$ cat src/rtl/fpmul_pkg.sv
// Shared types for the FP multiply scheduler: result FIFO entry layout,
// exception flag positions and the in-flight tag carried alongside the multiplier.
package fpmul_pkg;
  localparam int FLAG_W    = 4;
  localparam int RES_W     = 32;
  localparam int ENTRY_W   = FLAG_W + RES_W;
  localparam int FLAG_NAN  = 3;
  localparam int FLAG_INF  = 2;
  localparam int FLAG_ZERO = 1;
  localparam int FLAG_DNF  = 0;

  typedef struct packed {
    logic [FLAG_W-1:0] flags;
    logic [RES_W-1:0]  result;
  } res_entry_t;

  typedef struct packed {
    logic v;
    logic id;
  } tag_t;
endpackage

$ cat src/rtl/sync_fifo.sv
// Registered write-then-read FIFO: a pushed entry becomes visible at the head
// on the following cycle; there is no push-to-output bypass.
module sync_fifo #(
  parameter int WIDTH = 36,
  parameter int DEPTH = 4
) (
  input  logic             clk,
  input  logic             rst,
  input  logic             push,
  input  logic [WIDTH-1:0] din,
  input  logic             pop,
  output logic [WIDTH-1:0] dout,
  output logic             empty,
  output logic             full
);
  localparam int AW = $clog2(DEPTH);

  logic [WIDTH-1:0] mem [DEPTH];
  logic [AW:0]      wr_ptr;
  logic [AW:0]      rd_ptr;
  logic             do_push;
  logic             do_pop;

  // Pointers carry one wrap bit so full and empty are distinguishable.
  assign empty   = (wr_ptr == rd_ptr);
  assign full    = (wr_ptr[AW] != rd_ptr[AW]) && (wr_ptr[AW-1:0] == rd_ptr[AW-1:0]);
  assign do_push = push & ~full;
  assign do_pop  = pop & ~empty;
  assign dout    = mem[rd_ptr[AW-1:0]];

  always_ff @(posedge clk) begin
    if (rst) begin
      wr_ptr <= '0;
      rd_ptr <= '0;
    end else begin
      if (do_push) wr_ptr <= wr_ptr + 1'b1;
      if (do_pop)  rd_ptr <= rd_ptr + 1'b1;
    end
  end

  always_ff @(posedge clk) begin
    if (do_push) mem[wr_ptr[AW-1:0]] <= din;
  end
endmodule

$ cat src/rtl/fpmul_sched.sv
// Shares one fixed-latency FP multiplier between two requesters: credit-gated
// round-robin issue, tag shift register tracking in-flight ops, per-port result FIFOs.
module fpmul_sched
  import fpmul_pkg::*;
#(
  parameter int LAT   = 4,
  parameter int DEPTH = 4
) (
  input  logic        clk,
  input  logic        rst,
  input  logic [1:0]  in_valid,
  output logic [1:0]  in_ready,
  input  logic [31:0] in_a0,
  input  logic [31:0] in_b0,
  input  logic [31:0] in_a1,
  input  logic [31:0] in_b1,
  output logic        mul_go,
  output logic [31:0] mul_a,
  output logic [31:0] mul_b,
  input  logic        mul_valid,
  input  logic [31:0] mul_res,
  input  logic [3:0]  mul_flags,
  output logic [1:0]  out_valid,
  input  logic [1:0]  out_ready,
  output logic [35:0] out_data0,
  output logic [35:0] out_data1,
  output logic        err
);
  localparam int CW = $clog2(DEPTH + 1);

  logic [1:0][CW-1:0] cred;
  logic               last;
  logic               issue_id;
  logic [1:0]         elig;
  logic [1:0]         grant;
  logic [1:0]         xfer;
  logic [1:0]         pop;
  logic [1:0]         push;
  logic [1:0]         empty;
  logic [1:0]         full;
  tag_t               tag_p [LAT];
  logic               tv;
  logic               tid;
  res_entry_t         wb_entry;
  res_entry_t         head0;
  res_entry_t         head1;

  // Arbitration: a port is eligible only while it holds a reserved FIFO slot.
  always_comb begin
    grant = 2'b00;
    for (int i = 0; i < 2; i++) elig[i] = in_valid[i] & (cred[i] != '0);
    if (elig == 2'b11) grant = last ? 2'b01 : 2'b10;
    else               grant = elig;
  end

  assign in_ready  = rst ? 2'b00 : grant;
  assign xfer      = in_valid & in_ready;
  assign out_valid = ~empty;
  assign pop       = ~empty & out_ready;

  always_ff @(posedge clk) begin
    if (rst) begin
      for (int i = 0; i < 2; i++) cred[i] <= CW'(DEPTH);
    end else begin
      for (int i = 0; i < 2; i++) begin
        if (xfer[i] && !pop[i])      cred[i] <= cred[i] - CW'(1);
        else if (!xfer[i] && pop[i]) cred[i] <= cred[i] + CW'(1);
      end
    end
  end

  // Issue register stage
  always_ff @(posedge clk) begin
    if (rst) begin
      mul_go   <= 1'b0;
      mul_a    <= '0;
      mul_b    <= '0;
      issue_id <= 1'b0;
      last     <= 1'b1;
    end else begin
      mul_go <= |xfer;
      if (|xfer) begin
        mul_a    <= grant[1] ? in_a1 : in_a0;
        mul_b    <= grant[1] ? in_b1 : in_b0;
        issue_id <= grant[1];
        last     <= grant[1];
      end
    end
  end

  // Tag pipeline stages, aligned with the multiplier latency
  always_ff @(posedge clk) begin
    if (rst) begin
      for (int k = 0; k < LAT; k++) tag_p[k] <= '0;
    end else begin
      tag_p[0] <= '{v: mul_go, id: issue_id};
      for (int k = 1; k < LAT; k++) tag_p[k] <= tag_p[k-1];
    end
  end

  assign tv       = tag_p[LAT-1].v;
  assign tid      = tag_p[LAT-1].id;
  assign wb_entry = '{flags: mul_flags, result: mul_res};

  // Writeback stage: a strobe that disagrees with the tag is dropped and flagged.
  assign push[0] = tv & mul_valid & ~tid;
  assign push[1] = tv & mul_valid & tid;

  always_ff @(posedge clk) begin
    if (rst)                    err <= 1'b0;
    else if (tv != mul_valid)   err <= 1'b1;
  end

  assert property (@(posedge clk) disable iff (rst) !(|(push & full)));

  sync_fifo #(.WIDTH(ENTRY_W), .DEPTH(DEPTH)) u_fifo0 (
    .clk(clk), .rst(rst), .push(push[0]), .din(wb_entry), .pop(pop[0]),
    .dout(head0), .empty(empty[0]), .full(full[0])
  );

  sync_fifo #(.WIDTH(ENTRY_W), .DEPTH(DEPTH)) u_fifo1 (
    .clk(clk), .rst(rst), .push(push[1]), .din(wb_entry), .pop(pop[1]),
    .dout(head1), .empty(empty[1]), .full(full[1])
  );

  assign out_data0 = head0;
  assign out_data1 = head1;
endmodule
$ cat config.mk
export PLATFORM = asap7
export DESIGN_NAME = fpmul_sched
export DESIGN_NICKNAME = d
export VERILOG_FILES = /design/src/rtl/fpmul_pkg.sv /design/src/rtl/sync_fifo.sv /design/src/rtl/fpmul_sched.sv
export SDC_FILE = /design/constraint.sdc
export NUM_CORES = 1
export LEC_CHECK = 0
export ABC_AREA = 1
export CORE_MARGIN = 1.2
export CORE_UTILIZATION = 43
export CORNER = BC
export CTS_CLUSTER_DIAMETER = 15
export DETAILED_ROUTE_END_ITERATION = 6
export DONT_BUFFER_PORTS = 1
export GPL_TIMING_DRIVEN = 1
export PLACE_DENSITY = 0.7
export SLEW_MARGIN = 25
export SYNTH_ARGS = -nofsm -noshare
export SYNTH_HDL_FRONTEND = slang
export SYNTH_HIERARCHICAL = 1
export SYNTH_MINIMUM_KEEP_SIZE = 0
export SYNTH_SLANG_ARGS = --single-unit
$ cat constraint.sdc
# times in ps, capacitances in fF
create_clock -name clk -period 310 [get_ports clk]
set_input_delay 46.5 -clock clk [delete_from_list [all_inputs] [get_ports clk]]
set_output_delay 46.5 -clock clk [all_outputs]
set_load 10 [all_outputs]
* After elaboration in Yosys (flattened, before gate mapping)
Memories as Yosys holds them, arrays and structs flattened. A register that Yosys moved wholly into a read port is not among the register bits. Cells that the tools add are included.
Word-level totals: bits in registers 86, RAM bits 296, input bits 171, word-level logic and storage cells 91, memories 3
Operators by class: $add $sub $neg 8, equality and inequality tests 8, muxes and demuxes 24, bitwise operators 21, reduce and logical (&&, ||, !) cells 15
Memories:
- u_fifo0.mem | depth 4, bits a word 36, read ports 1, clocked after memory_dff 1, write ports 1, RTL line sync_fifo.sv:18 | logic [WIDTH-1:0] mem [DEPTH];
- u_fifo1.mem | depth 4, bits a word 36, read ports 1, clocked after memory_dff 1, write ports 1, RTL line sync_fifo.sv:18
- tag_p | depth 4, bits a word 2, read ports 4, clocked after memory_dff 0, write ports 4, RTL line fpmul_sched.sv:41 | tag_t tag_p [LAT];
Operators with widths (number):
- two-way mux 32 bit | 2
- two-way mux 2 bit | 11
- adder 3 x 1 -> 3 bit (second input constant) | 6
- two-way mux 3 bit | 4
- AND 1 bit | 9
- two-way mux 1 bit | 7
- == test 3 bit | 2
- logical AND 1 bit | 6
- nonzero test 3 bit | 2
- subtractor 3 x 1 -> 3 bit (second input constant) | 2
- inverter 1 bit | 5
- AND 2 bit | 2
- == test 2 bit | 2
- zero test 1 bit | 4
- OR 1 bit | 4
- nonzero test 2 bit | 2
- != test 1 bit | 3
- == test 2 bit (second input constant) | 1
- inverter 2 bit | 1
- OR reduction 2 bit | 1

* Longest topological paths before layout
Gate-level depths: netlist of the first run.
depth in word-level cells 10, depth in mapped cells 12, mapped depth without buffers 11

* Cells and area by module
Netlist of the first run, hierarchy kept.
By module, submodules not included:
- sync_fifo | times used 2, cells each 1082, area each 135.944 um2, seq. area each 44.323 um2
- fpmul_sched | times used 1, cells each 524, area each 64.342 um2, seq. area each 23.911 um2

* Worst setup path after synthesis of the first run
No wires, ideal clock.
path type register to register, from register u_fifo0.wr_ptr[0], to register cred[0] (netlist name), setup time 11.6 ps, arrival 250.1 ps, data required time 298.4 ps, path slack 48.3 ps, stages on the path, launching flop included 13, path buffers 1, period minus slack after synthesis 261.7 ps, path through DFFHQNx1 > BUFx4f > XNOR2x2 > NAND2x2 > NOR2x1 > INVx1 > AND2x2 > INVx1 > AOI21x1 > INVx1 > NAND2x1 > XOR2x2 > NOR2x1
Between the ends: cells in the longest elaborated chain, start to end 6, elaborated cells on any way between the ends 8, those cells by class eq/ne (1); mux (1); bitwise (2); reduce/logical (4)
RTL lines:
- start, declared | RTL line sync_fifo.sv:19 | logic [AW:0] wr_ptr;
- start signal, assigned | RTL line sync_fifo.sv:36 | if (do_push) wr_ptr <= wr_ptr + 1'b1;
- == test 3 bit * | RTL line sync_fifo.sv:25 | assign empty = (wr_ptr == rd_ptr);
- net empty[0] | RTL line fpmul_sched.sv:39 | logic [1:0] empty;
- inverter 2 bit *
- net out_valid[0] | RTL line fpmul_sched.sv:23 | output logic [1:0] out_valid,
- AND 2 bit * | RTL line fpmul_sched.sv:59 | assign pop = ~empty & out_ready;
- net pop[0] | RTL line fpmul_sched.sv:37 | logic [1:0] pop;
- zero test 1 bit | RTL line fpmul_sched.sv:66 | if (xfer[i] && !pop[i]) cred[i] <= cred[i] - CW'(1);
- logical AND 1 bit | RTL line fpmul_sched.sv:66
- two-way mux 3 bit / nonzero test 2 bit (equally long branches)
- end signal, assigned by index | RTL line fpmul_sched.sv:66
- end signal, assigned by index | RTL line fpmul_sched.sv:67 | else if (!xfer[i] && pop[i]) cred[i] <= cred[i] + CW'(1);
- end, declared | RTL line fpmul_sched.sv:31 | logic [1:0][CW-1:0] cred;
The timed path passes the listed nets; every way through them passes the cells marked *. A chain may end at the register's enable or synchronous reset.

==> results of run 1 <==
==> flip-flops by register name, summed over array words and instances, names as in the netlist, named ones only <==
name and count:
mul_b 32, u_fifo0/wr_ptr 3, err 1, last 1, mul_a 32, u_fifo0/rd_ptr 3
cred 6, u_fifo0/mem 144, u_fifo1/wr_ptr 3, tag_p 8, u_fifo1/rd_ptr 3, u_fifo1/mem 144
issue_id 1, mul_go 1
==> cell type report <==
type	count	area [sq um]	area share, %
multi-input cells	1623	178.7	49.52
flip-flops and latches	386	112.6	31.20
repair buffers	375	35.43	9.817
inverters	402	17.88	4.953
clock buffers	29	7.582	2.101
well taps	256	7.465	2.069
clock inverters	9	1.225	0.3394
==> what timing repair did <==
action                                  CTS  global route
hold buffers                            232             0
endpoints found under the setup margin   50            40
resized for setup                         4             7
setup buffers                             0             0
hold endpoints to repair                369             0
==> placed cells by master, fill, tap and decap left out <==
master / count
BUFx3: 40
INVx4: 1
AND4x1: 1
NAND2x2: 3
OAI21x1: 310
NOR3x1: 1
NAND3x1: 293
NOR2x1: 39
NAND2x1: 377
DFFHQNx2: 2
INVx2: 7
AOI21x1: 142
BUFx4f: 3
NOR2x2: 8
INVx1: 389
INVx6: 1
XNOR2x2: 7
XOR2x1: 4
BUFx2: 236
DFFHQNx1: 384
BUFx16f: 20
AND2x2: 72
BUFx6f: 100
CKINVDCx10: 1
BUFx8: 3
XOR2x2: 8
CKINVDCx5p33: 1
BUFx12: 1
INVx3: 11
AO21x1: 354
OA21x2: 2
AND3x1: 2
BUFx10: 1
==> critical path, stage by stage (launching register included) <==
cell      delay (ps)
DFFHQNx2          49
BUFx10            29
AO21x1            33
AO21x1            17
NAND2x1           16
BUFx6f            19
==> routing by layer <==
metal  GRT usage, %  vias up
M2            21.40    12330
M7                0        -
M5            1.674        2
M3            20.77     1273
M6                0        0
M1                -     8744
M4            2.712      179
==> power by group through the flow <==
stage | combinational [mW] | sequential (mW) | clock (mW)
CTS | 1.20 | 2.10 | 1.41
global route | 1.24 | 2.10 | 1.47
floorplan | 0.918 | 2.15 | 0
detailed placement | 1.04 | 2.16 | 0
finish | 1.20 | 2.10 | 1.40
global placement | 1.03 | 2.16 | 0
==> path summary, 6_finish.rpt <==
kind	start	to	slack [ps]	cells past startpoint
worst max-delay path	flip-flop	out_data1[21]	-21	5
worst min-delay path	in_valid[1]	issue_id	6	5
worst max register to register	cred[3]	mul_a[11]	7	9
worst min register to register	tag_p[2][1]	tag_p[3][1]	31	1
==> per-stage QoR <==
| stage | instances | cell area, sq um | total power [mW] |
|---|---|---|---|
| 2_1_floorplan | 2686 | 336.1 | 3.071 |
| 3_3_place_gp | 2810 | 334.9 | 3.189 |
| 3_5_place_dp | 2810 | 334.9 | 3.198 |
| 4_1_cts | 3080 | 360.7 | 4.717 |
| 5_1_grt | 3080 | 360.9 | 4.811 |
| 6_report | 3080 | 360.9 | 4.703 |
==> qor.csv, run 1 <==
stage,metric,value,unit
detailed_routing,M3 wire length,3.878,mm
detailed_routing,drt pass-1 iters,4,
hold_path,HP Class,input port to flip-flop,
worst_setup_path,CP arrival,285,ps
clocking,clk sinks,386,
detailed_routing,DR WL/cell,2.453,um
synth,Mapped Area,336.1,sq um
timing,final setup violation count,14,
run_status,failing checks,negative setup slack,
detailed_routing,final WL,7.555,mm
worst_setup_path,Worst Path Required,264,ps
clocking,Clock Pin Slew Worst Setup and Hold Paths,17,ps
timing,Setup Skew,8.264,ps
clocking,CTS Buffer Depth,3,
power,Comb power frac,25.5,%
floorplan,Row Count,102,
floorplan,CORE AREA,767.4,sq um
timing,Final Cycle Share,106.8,%
floorplan,Die Ht,30.36,um
timing,WHS,5.675,ps
job,MaxCap Viol Count,0,
floorplan,I/O pin count,313,
global_route,number of global-route vias before repair,21800,
timing,Worst slew margin,45.54,%
global_route,grt ovf,0,
place,hpwl dp,5.059,mm
clocking,Clock Latency Late Sink,72,ps
place,port bufs,0,
cells_and_area,# diodes,0,
clocking,CTS tree,built,
worst_setup_path,CP Class,flip-flop to output port,
clocking,CTS Root Cell,BUFx8,
floorplan,die area,921.4,sq um
timing,Max Fclk,3019,MHz
detailed_routing,M4 Wirelength,750,um
timing,Final Hold Viols,0,
synth,"Avg Cell Area, Syn",0.1251,sq um
synth,syn nets,2857,
cells_and_area,synthesis-to-finish area growth,7.389,%
worst_setup_path,CP Capture Type,output port,
synth,Post-Syn Instances,2686,
global_route,GRT Util Overall,9.640,%
power,Net Sw Frac,32.12,%
power,Clock Power Share,29.9,%
power,Seq pwr share,44.6,%
detailed_routing,# DRC,0,
synth,Synth Warn #,34,
place,routability congestion estimate,0.5568,
power,VDD IR max,5.402,mV
detailed_routing,drt first-iter violations,439,
detailed_routing,antenna violation net count after detailed routing,0,
timing,Max Slew Vio Count,0,
cells_and_area,Final #Nets,2981,
cells_and_area,Layout fillers,3577,
worst_setup_path,CP max FO,72,
power,Leak,229.5,nW
floorplan,Chip Width,30.36,um
cells_and_area,Final Util,47.03,%
timing,worst slew pin tran,174.3,ps
run_status,status,"complete, but fails checks",
timing,"Worst Setup Slack, final",-21.23,ps
timing,Final Critical Period,331.2,ps
power,switching power total,1.511,mW
detailed_routing,Via Count,22530,
clocking,htree depth,1,
detailed_routing,DRT M2 WL,2.710,mm
clocking,CTS Buf Count,22,
global_route,largest net degree at the start of global routing,73,
power,Int Pwr,3.192,mW
place,pre-CTS WS,41.48,ps
floorplan,Starting Density,43.79,%
cells_and_area,share of layout cells above drive strength 1,18.70,%
detailed_routing,number of vias per cell,7.314,
global_route,first-pass GRT wire length,11.67,mm
power,cell area power density,13030,mW/mm^2
timing,RSZ-0062 raised after global routing,yes,
timing,Final TNS setup,-189.8,ps
worst_setup_path,Startpoint Class,flip-flop,
(Power assumes the default switching activity.)
==> run 2: changes to the inputs <==
--- a/config.mk
+++ b/config.mk
@@ -14,6 +14,7 @@
 export DONT_BUFFER_PORTS = 1
 export GPL_TIMING_DRIVEN = 1
 export PLACE_DENSITY = 0.7
+export RECOVER_POWER = 25
 export SLEW_MARGIN = 25
 export SYNTH_ARGS = -nofsm -noshare
 export SYNTH_HDL_FRONTEND = slang
==> constraint.sdc (replaced) <==
# times in ps, capacitances in fF
create_clock -name clk -period 420 [get_ports clk]
set_input_delay 63 -clock clk [delete_from_list [all_inputs] [get_ports clk]]
set_output_delay 63 -clock clk [all_outputs]
set_load 10 [all_outputs]
==> run 2 against run 1 <==
The flow now finishes without violations. Critical path depth is the same. First-iteration DRC count shrank 12%. Worst setup slack gained 74 ps. Core utilization shrank 1.5 points. Register-to-register slack gained 110 ps. Critical endpoint is now out_data0[8].
==> qor.csv, run 2 (synthesis results as in run 1) <==
stage,metric,value,unit,change
run_status,status,finished clean,,
power,Int Pwr,2.361,mW,-26%
worst_setup_path,CP Capture Type,output port,,
timing,Final TNS setup,0,ps,+189.8 ps
worst_setup_path,Worst Path Required,357,ps,+93 ps
detailed_routing,M3 wire length,3.850,mm,-0.72%
cells_and_area,synthesis-to-finish area growth,3.892,%,
clocking,clk sinks,386,,unchanged
hold_path,HP Class,input port to flip-flop,,
clocking,Clock Pin Slew Worst Setup and Hold Paths,18,ps,+2 ps
global_route,largest net degree at the start of global routing,76,,+4.1%
detailed_routing,final WL,7.603,mm,+0.64%
timing,Max Fclk,2720,MHz,
clocking,Post-CTS Setup Repair Bufs,0,,unchanged
timing,Final Hold Viols,0,,unchanged
timing,final setup violation count,0,,-14
place,hpwl dp,4.944,mm,-2.3%
place,port bufs,0,,unchanged
worst_setup_path,CP Class,flip-flop to output port,,
clocking,CTS Root Cell,BUFx8,,
cells_and_area,Final #Nets,2889,,-3.1%
worst_setup_path,Setup crit end,out_data0[8],,
timing,Worst slew margin,31.70,%,-14 points
floorplan,Chip Width,30.36,um,unchanged
cells_and_area,Layout fillers,3571,,-0.17%
clocking,post-cts sizing count,0,,-4
cells_and_area,share of layout cells above drive strength 1,15.84,%,-2.9 points
detailed_routing,M4 Wirelength,837,um,+12%
detailed_routing,Via Count,22240,,-1.3%
power,Comb power frac,23.1,%,-2.4 points
detailed_routing,DRT M2 WL,2.672,mm,-1.4%
worst_setup_path,r2r endpoint,mul_a[10],,
timing,Final Critical Period,367.6,ps,
timing,worst slew pin tran,218.6,ps,+44.30 ps
power,Clock Power Share,32.1,%,+2.2 points
hold_path,min-delay src,in_a1[10],,
global_route,GRT Util Overall,9.731,%,+0.091 points
detailed_routing,# DRC,0,,unchanged
timing,Final Cycle Share,87.53,%,
detailed_routing,antenna violation net count after detailed routing,0,,unchanged
cells_and_area,most frequent cells in the layout,"INVx1 (390), DFFHQNx1 (384), NAND2x1 (380)",,
worst_setup_path,CP max FO,72,,unchanged
global_route,grt ovf,0,,unchanged
timing,Setup Skew,10.26,ps,+1.995 ps
worst_setup_path,reg2reg setup slack,113,ps,+105 ps
global_route,first-pass GRT wire length,11.67,mm,unchanged
power,VDD IR max,4.233,mV,-22%
cells_and_area,Final Cell Area,349.1,sq um,-3.3%
clocking,Clock Latency Late Sink,74,ps,+2 ps
floorplan,Row Count,102,,unchanged
worst_setup_path,worst r2r src,cred[4],,
power,Net Sw Frac,31.71,%,-0.41 points
power,cell area power density,9905,mW/mm^2,-24%
place,routability congestion estimate,0.5583,,+0.27%
power,Seq pwr share,44.8,%,+0.2 points
global_route,number of global-route vias before repair,21290,,-2.3%
power,switching power total,1.096,mW,-27%
clocking,htree depth,1,,unchanged
cells_and_area,"leading cell type in the layout, fill and taps excluded",INVx1,,
floorplan,CORE AREA,767.4,sq um,unchanged
floorplan,Die Ht,30.36,um,unchanged
clocking,CTS Buffer Depth,3,,unchanged
floorplan,I/O pin count,313,,unchanged
cells_and_area,# diodes,0,,unchanged
job,MaxCap Viol Count,0,,unchanged
worst_setup_path,Startpoint Class,flip-flop,,
detailed_routing,number of vias per cell,7.438,,+1.7%
worst_setup_path,R2R cell count,8,,-1
power,Leak,216.0,nW,-5.9%
timing,Max Slew Vio Count,0,,unchanged
worst_setup_path,CP arrival,305,ps,+20 ps
floorplan,die area,921.4,sq um,unchanged
detailed_routing,drt pass-1 iters,4,,unchanged
detailed_routing,drt first-iter violations,388,,-12%
timing,RSZ-0062 raised after global routing,no,,
clocking,CTS Buf Count,22,,unchanged
floorplan,Starting Density,43.79,%,unchanged
clocking,CTS tree,built,,
place,Placed Area,326.9,sq um,-2.4%
detailed_routing,DR WL/cell,2.543,um,+3.7%
==> run 2: power by group through the flow <==
stage          clock network [mW]  logic (mW)  registers (mW)
2_1_floorplan                   0       0.677            1.59
3_3_place_gp                    0       0.703            1.60
3_5_place_dp                    0       0.709            1.60
4_1_cts                      1.12       0.805            1.55
5_1_grt                      1.15       0.831            1.55
6_report                     1.11       0.800            1.55
==> run 2: critical path: stages, from the launching register on <==
cell and delay [ps]:
DFFHQNx2 44, INVx2 6, BUFx3 34, AO21x1 41, AO21x1 18, NAND2x1 35
==> run 2: final cells by class <==
type | instances | area, sq um | share of cell area, %
Inverter | 402 | 17.83 | 5.107
Multi-Input combinational cell | 1623 | 178.5 | 51.12
Timing Repair Buffer | 283 | 23.20 | 6.644
Sequential cell | 386 | 112.6 | 32.25
Clock inverter | 6 | 0.8019 | 0.2297
Clock buffer | 34 | 8.763 | 2.510
Tap cell | 256 | 7.465 | 2.138
==> run 2: worst min-delay path by stage <==
stage                     slack [ps]  depth (start not counted)          end
after global routing             0.2                          3    mul_a[10]
final                              6                          3    mul_a[10]
after detailed placement          33                          1  tag_p[3][1]
after CTS                          2                          3     mul_a[6]
after floorplan                   33                          1  tag_p[1][0]
after global placement            33                          1  tag_p[2][1]
==> run 2: metrics by stage <==
| step | std cells | power (mW) | hold slack (ps) | util (%) | worst slack [ps] |
|---|---|---|---|---|---|
| 2_1_floorplan | 2686 | 2.267 | 32.84 | - | 160.3 |
| 3_3_place_gp | 2768 | 2.299 | 32.96 | 42.58 | 128.6 |
| 3_5_place_dp | 2769 | 2.305 | 33.08 | 42.60 | 127.6 |
| 4_1_cts | 2988 | 3.474 | 2.167 | 45.55 | 55.69 |
| 5_1_grt | 2990 | 3.536 | 0.1794 | 45.50 | 46.08 |
| 6_report | 2990 | 3.458 | 6.328 | 45.50 | 52.38 |
==> run 2: metal layers <==
layer / vias to the layer above / global-route usage, % / part of all wire (%)
M4: 182 / 3.308 / 11
M3: 1303 / 20.75 / 51
M2: 12190 / 21.20 / 35
M7: - / 0 / 0
M5: 2 / 1.838 / 3.2
M6: 0 / 0 / 0
M1: 8559 / - / -
==> run 2: what timing repair did <==
item	4_1_cts	5_1_grt
hold buffers	179	2
setup endpoints to repair	0	0
endpoints found under the hold margin	322	2
==> run 3: changes to the inputs <==
--- a/config.mk
+++ b/config.mk
@@ -6,6 +6,8 @@
 export NUM_CORES = 1
 export LEC_CHECK = 0
 export ABC_AREA = 1
+export CELL_PAD_IN_SITES_DETAIL_PLACEMENT = 0
+export CELL_PAD_IN_SITES_GLOBAL_PLACEMENT = 1
 export CORE_MARGIN = 1.2
 export CORE_UTILIZATION = 43
 export CORNER = BC
@@ -13,7 +15,7 @@
 export DETAILED_ROUTE_END_ITERATION = 6
 export DONT_BUFFER_PORTS = 1
 export GPL_TIMING_DRIVEN = 1
-export PLACE_DENSITY = 0.7
+export PLACE_DENSITY = 0.82
 export RECOVER_POWER = 25
 export SLEW_MARGIN = 25
 export SYNTH_ARGS = -nofsm -noshare
==> run 3 against run 2 <==
The flow now finishes with violations (max-slew violations). Clock power barely moved. Critical endpoint is now out_data0[0]. Register-to-register slack got worse by 51 ps. Flip-flop and latch count did not move. Cell count fell by 0.57%. Via count fell by 0.73%.
==> qor.csv, run 3 (synthesis results as in run 1) <==
stage,metric,value,unit,change
run_status,status,"complete, but fails checks",,
run_status,failing checks,max-slew violations,,
floorplan,Starting Density,43.79,%,unchanged
hold_path,min-delay src,in_b0[8],,
detailed_routing,M3 wire length,3.927,mm,+2.0%
timing,Worst slew margin,-8.350,%,-40 points
cells_and_area,Final #Nets,2873,,-0.55%
worst_setup_path,R2R cell count,6,,-2
clocking,CTS Buffer Depth,3,,unchanged
floorplan,Die Ht,30.36,um,unchanged
power,Seq pwr share,44.7,%,about the same
place,pre-CTS WS,131.4,ps,+3.815 ps
timing,Final Hold Viols,0,,unchanged
cells_and_area,most frequent cells in the layout,"INVx1 (390), DFFHQNx1 (384), NAND2x1 (380)",,
place,Post-Place Cells,2764,,-0.18%
global_route,GRT Util Overall,9.678,%,-0.053 points
worst_setup_path,worst r2r src,u_fifo0/wr_ptr[0],,
global_route,grt ovf,0,,unchanged
cells_and_area,Layout fillers,3643,,+2.0%
clocking,clk sinks,386,,unchanged
clocking,htree depth,1,,unchanged
hold_path,HP Class,input port to flip-flop,,
global_route,number of global-route vias before repair,21140,,-0.73%
cells_and_area,# diodes,0,,unchanged
clocking,CTS Root Cell,BUFx8,,
timing,RSZ-0062 raised after global routing,no,,
power,Int Pwr,2.376,mW,+0.61%
timing,Final TNS setup,0,ps,unchanged
worst_setup_path,CP Capture Type,output port,,
place,routability congestion estimate,0.5548,,-0.63%
place,port bufs,0,,unchanged
timing,WHS,2.840,ps,-3.488 ps
floorplan,die area,921.4,sq um,unchanged
detailed_routing,antenna violation net count after detailed routing,0,,unchanged
hold_path,Worst Hold Endpoint,mul_b[8],,
detailed_routing,Via Count,22080,,-0.73%
detailed_routing,# DRC,0,,unchanged
worst_setup_path,reg2reg setup slack,62,ps,-51 ps
worst_setup_path,CP arrival,309,ps,+4 ps
cells_and_area,synthesis-to-finish area growth,3.402,%,
detailed_routing,DRT M2 WL,2.698,mm,+0.97%
floorplan,I/O pin count,313,,unchanged
worst_setup_path,Startpoint Class,flip-flop,,
power,Comb power frac,22.9,%,-0.2 points
detailed_routing,DR WL/cell,2.561,um,+0.72%
worst_setup_path,CP max FO,52,,-28%
job,MaxCap Viol Count,0,,unchanged
timing,worst slew pin tran,346.7,ps,+128.2 ps
timing,Final Critical Period,371.5,ps,+3.882 ps
power,Net Sw Frac,31.53,%,-0.18 points
timing,Final Cycle Share,88.45,%,+0.92 points
clocking,Clock Pin Slew Worst Setup and Hold Paths,16,ps,-3 ps
timing,Max Fclk,2692,MHz,-1.0%
worst_setup_path,Worst Path Required,357,ps,about the same
floorplan,Chip Width,30.36,um,unchanged
clocking,Post-CTS Setup Repair Bufs,0,,unchanged
cells_and_area,"leading cell type in the layout, fill and taps excluded",INVx1,,
detailed_routing,drt pass-1 iters,4,,unchanged
worst_setup_path,r2r endpoint,u_fifo0/mem[1][15],,
clocking,CTS tree,built,,
detailed_routing,final WL,7.614,mm,+0.14%
power,Power Total,3.470,mW,+0.34%
detailed_routing,drt first-iter violations,409,,+5.4%
power,VDD IR max,4.280,mV,+1.1%
global_route,first-pass GRT wire length,11.57,mm,-0.81%
power,switching power total,1.094,mW,-0.24%
place,hpwl dp,4.910,mm,-0.69%
timing,"Worst Setup Slack, final",48.50,ps,-3.882 ps
cells_and_area,"Cell Count, Final, Fillers Out",2973,,-0.57%
worst_setup_path,CP Class,flip-flop to output port,,
hold_path,Worst Hold Depth,3,,unchanged
floorplan,Row Count,102,,unchanged
cells_and_area,share of layout cells above drive strength 1,15.31,%,-0.53 points
clocking,CTS Buf Count,22,,unchanged
timing,Max Slew Vio Count,33,,+33
power,cell area power density,9985,mW/mm^2,+0.82%
power,Leak,214.5,nW,-0.71%
timing,Setup Skew,7.284,ps,-2.975 ps
detailed_routing,M4 Wirelength,797,um,-4.8%
timing,final setup violation count,0,,unchanged
global_route,largest net degree at the start of global routing,73,,-3.9%
detailed_routing,number of vias per cell,7.426,,-0.16%
floorplan,CORE AREA,767.4,sq um,unchanged
power,Clock Power Share,32.4,%,+0.3 points
clocking,Clock Latency Late Sink,72,ps,-2 ps
run 3: changes by cell type in the layout (fill, tap and decap cells not counted), sizes merged:
cell,change
INV,-1
CKINVDC,-1
BUF,-15
run 3: per-stage QoR:
step | cell area, sq um | util (%)
3_3_place_gp | 326.3 | 42.52
2_1_floorplan | 336.1 | -
5_1_grt | 347.5 | 45.28
3_5_place_dp | 326.5 | 42.55
4_1_cts | 348.2 | 45.38
6_report | 347.5 | 45.28
run 3: power groups by stage:
stage / registers (mW) / clock network [mW] / logic, mW
final: 1.55 / 1.12 / 0.795
after floorplan: 1.59 / 0 / 0.677
after global placement: 1.60 / 0 / 0.701
after detailed placement: 1.60 / 0 / 0.706
after CTS: 1.55 / 1.13 / 0.799
after global routing: 1.55 / 1.17 / 0.824
run 3: repair_timing:
item,CTS,global route
endpoints found under the hold margin,337,1
hold buffers,169,1
resized for setup,0,0
run 3: worst max-delay path by stage:
stage                           start           end  slack, ps  cells past startpoint
floorplan           u_fifo0/wr_ptr[0]       cred[0]        160                     12
CTS                         flip-flop  out_data0[0]         54                      6
global placement    u_fifo0/wr_ptr[0]       cred[0]        132                     11
finish                      flip-flop  out_data0[0]         48                      6
global route                flip-flop  out_data0[0]         36                      6
detailed placement  u_fifo0/wr_ptr[0]       cred[0]        131                     11
run 3: area by class of cell:
type | count | area (sq um) | area share, %
multi-input cells | 1623 | 178.5 | 51.37
flip-flops and latches | 386 | 112.6 | 32.40
repair buffers | 267 | 21.68 | 6.239
inverters | 402 | 17.83 | 5.132
clock buffers | 35 | 9.083 | 2.614
well taps | 256 | 7.465 | 2.148
clock inverters | 4 | 0.3499 | 0.1007
run 3: worst max-delay path, cell delays in order, from the launching register on:
cell and delay (ps):
DFFHQNx2 44, INVx2 40, BUFx3 45, AO21x1 24
AO21x1 17, NAND2x1 12, BUFx3 23
run 3: metal layers:
metal  vias up  GRT usage [%]  part of all wire, %
M7           -              0                    0
M6           0              0                    0
M5           2          1.562                  2.5
M4         172          3.089                   10
M3        1257          21.07                   52
M2       12120          20.98                   35
M1        8528              -                    -
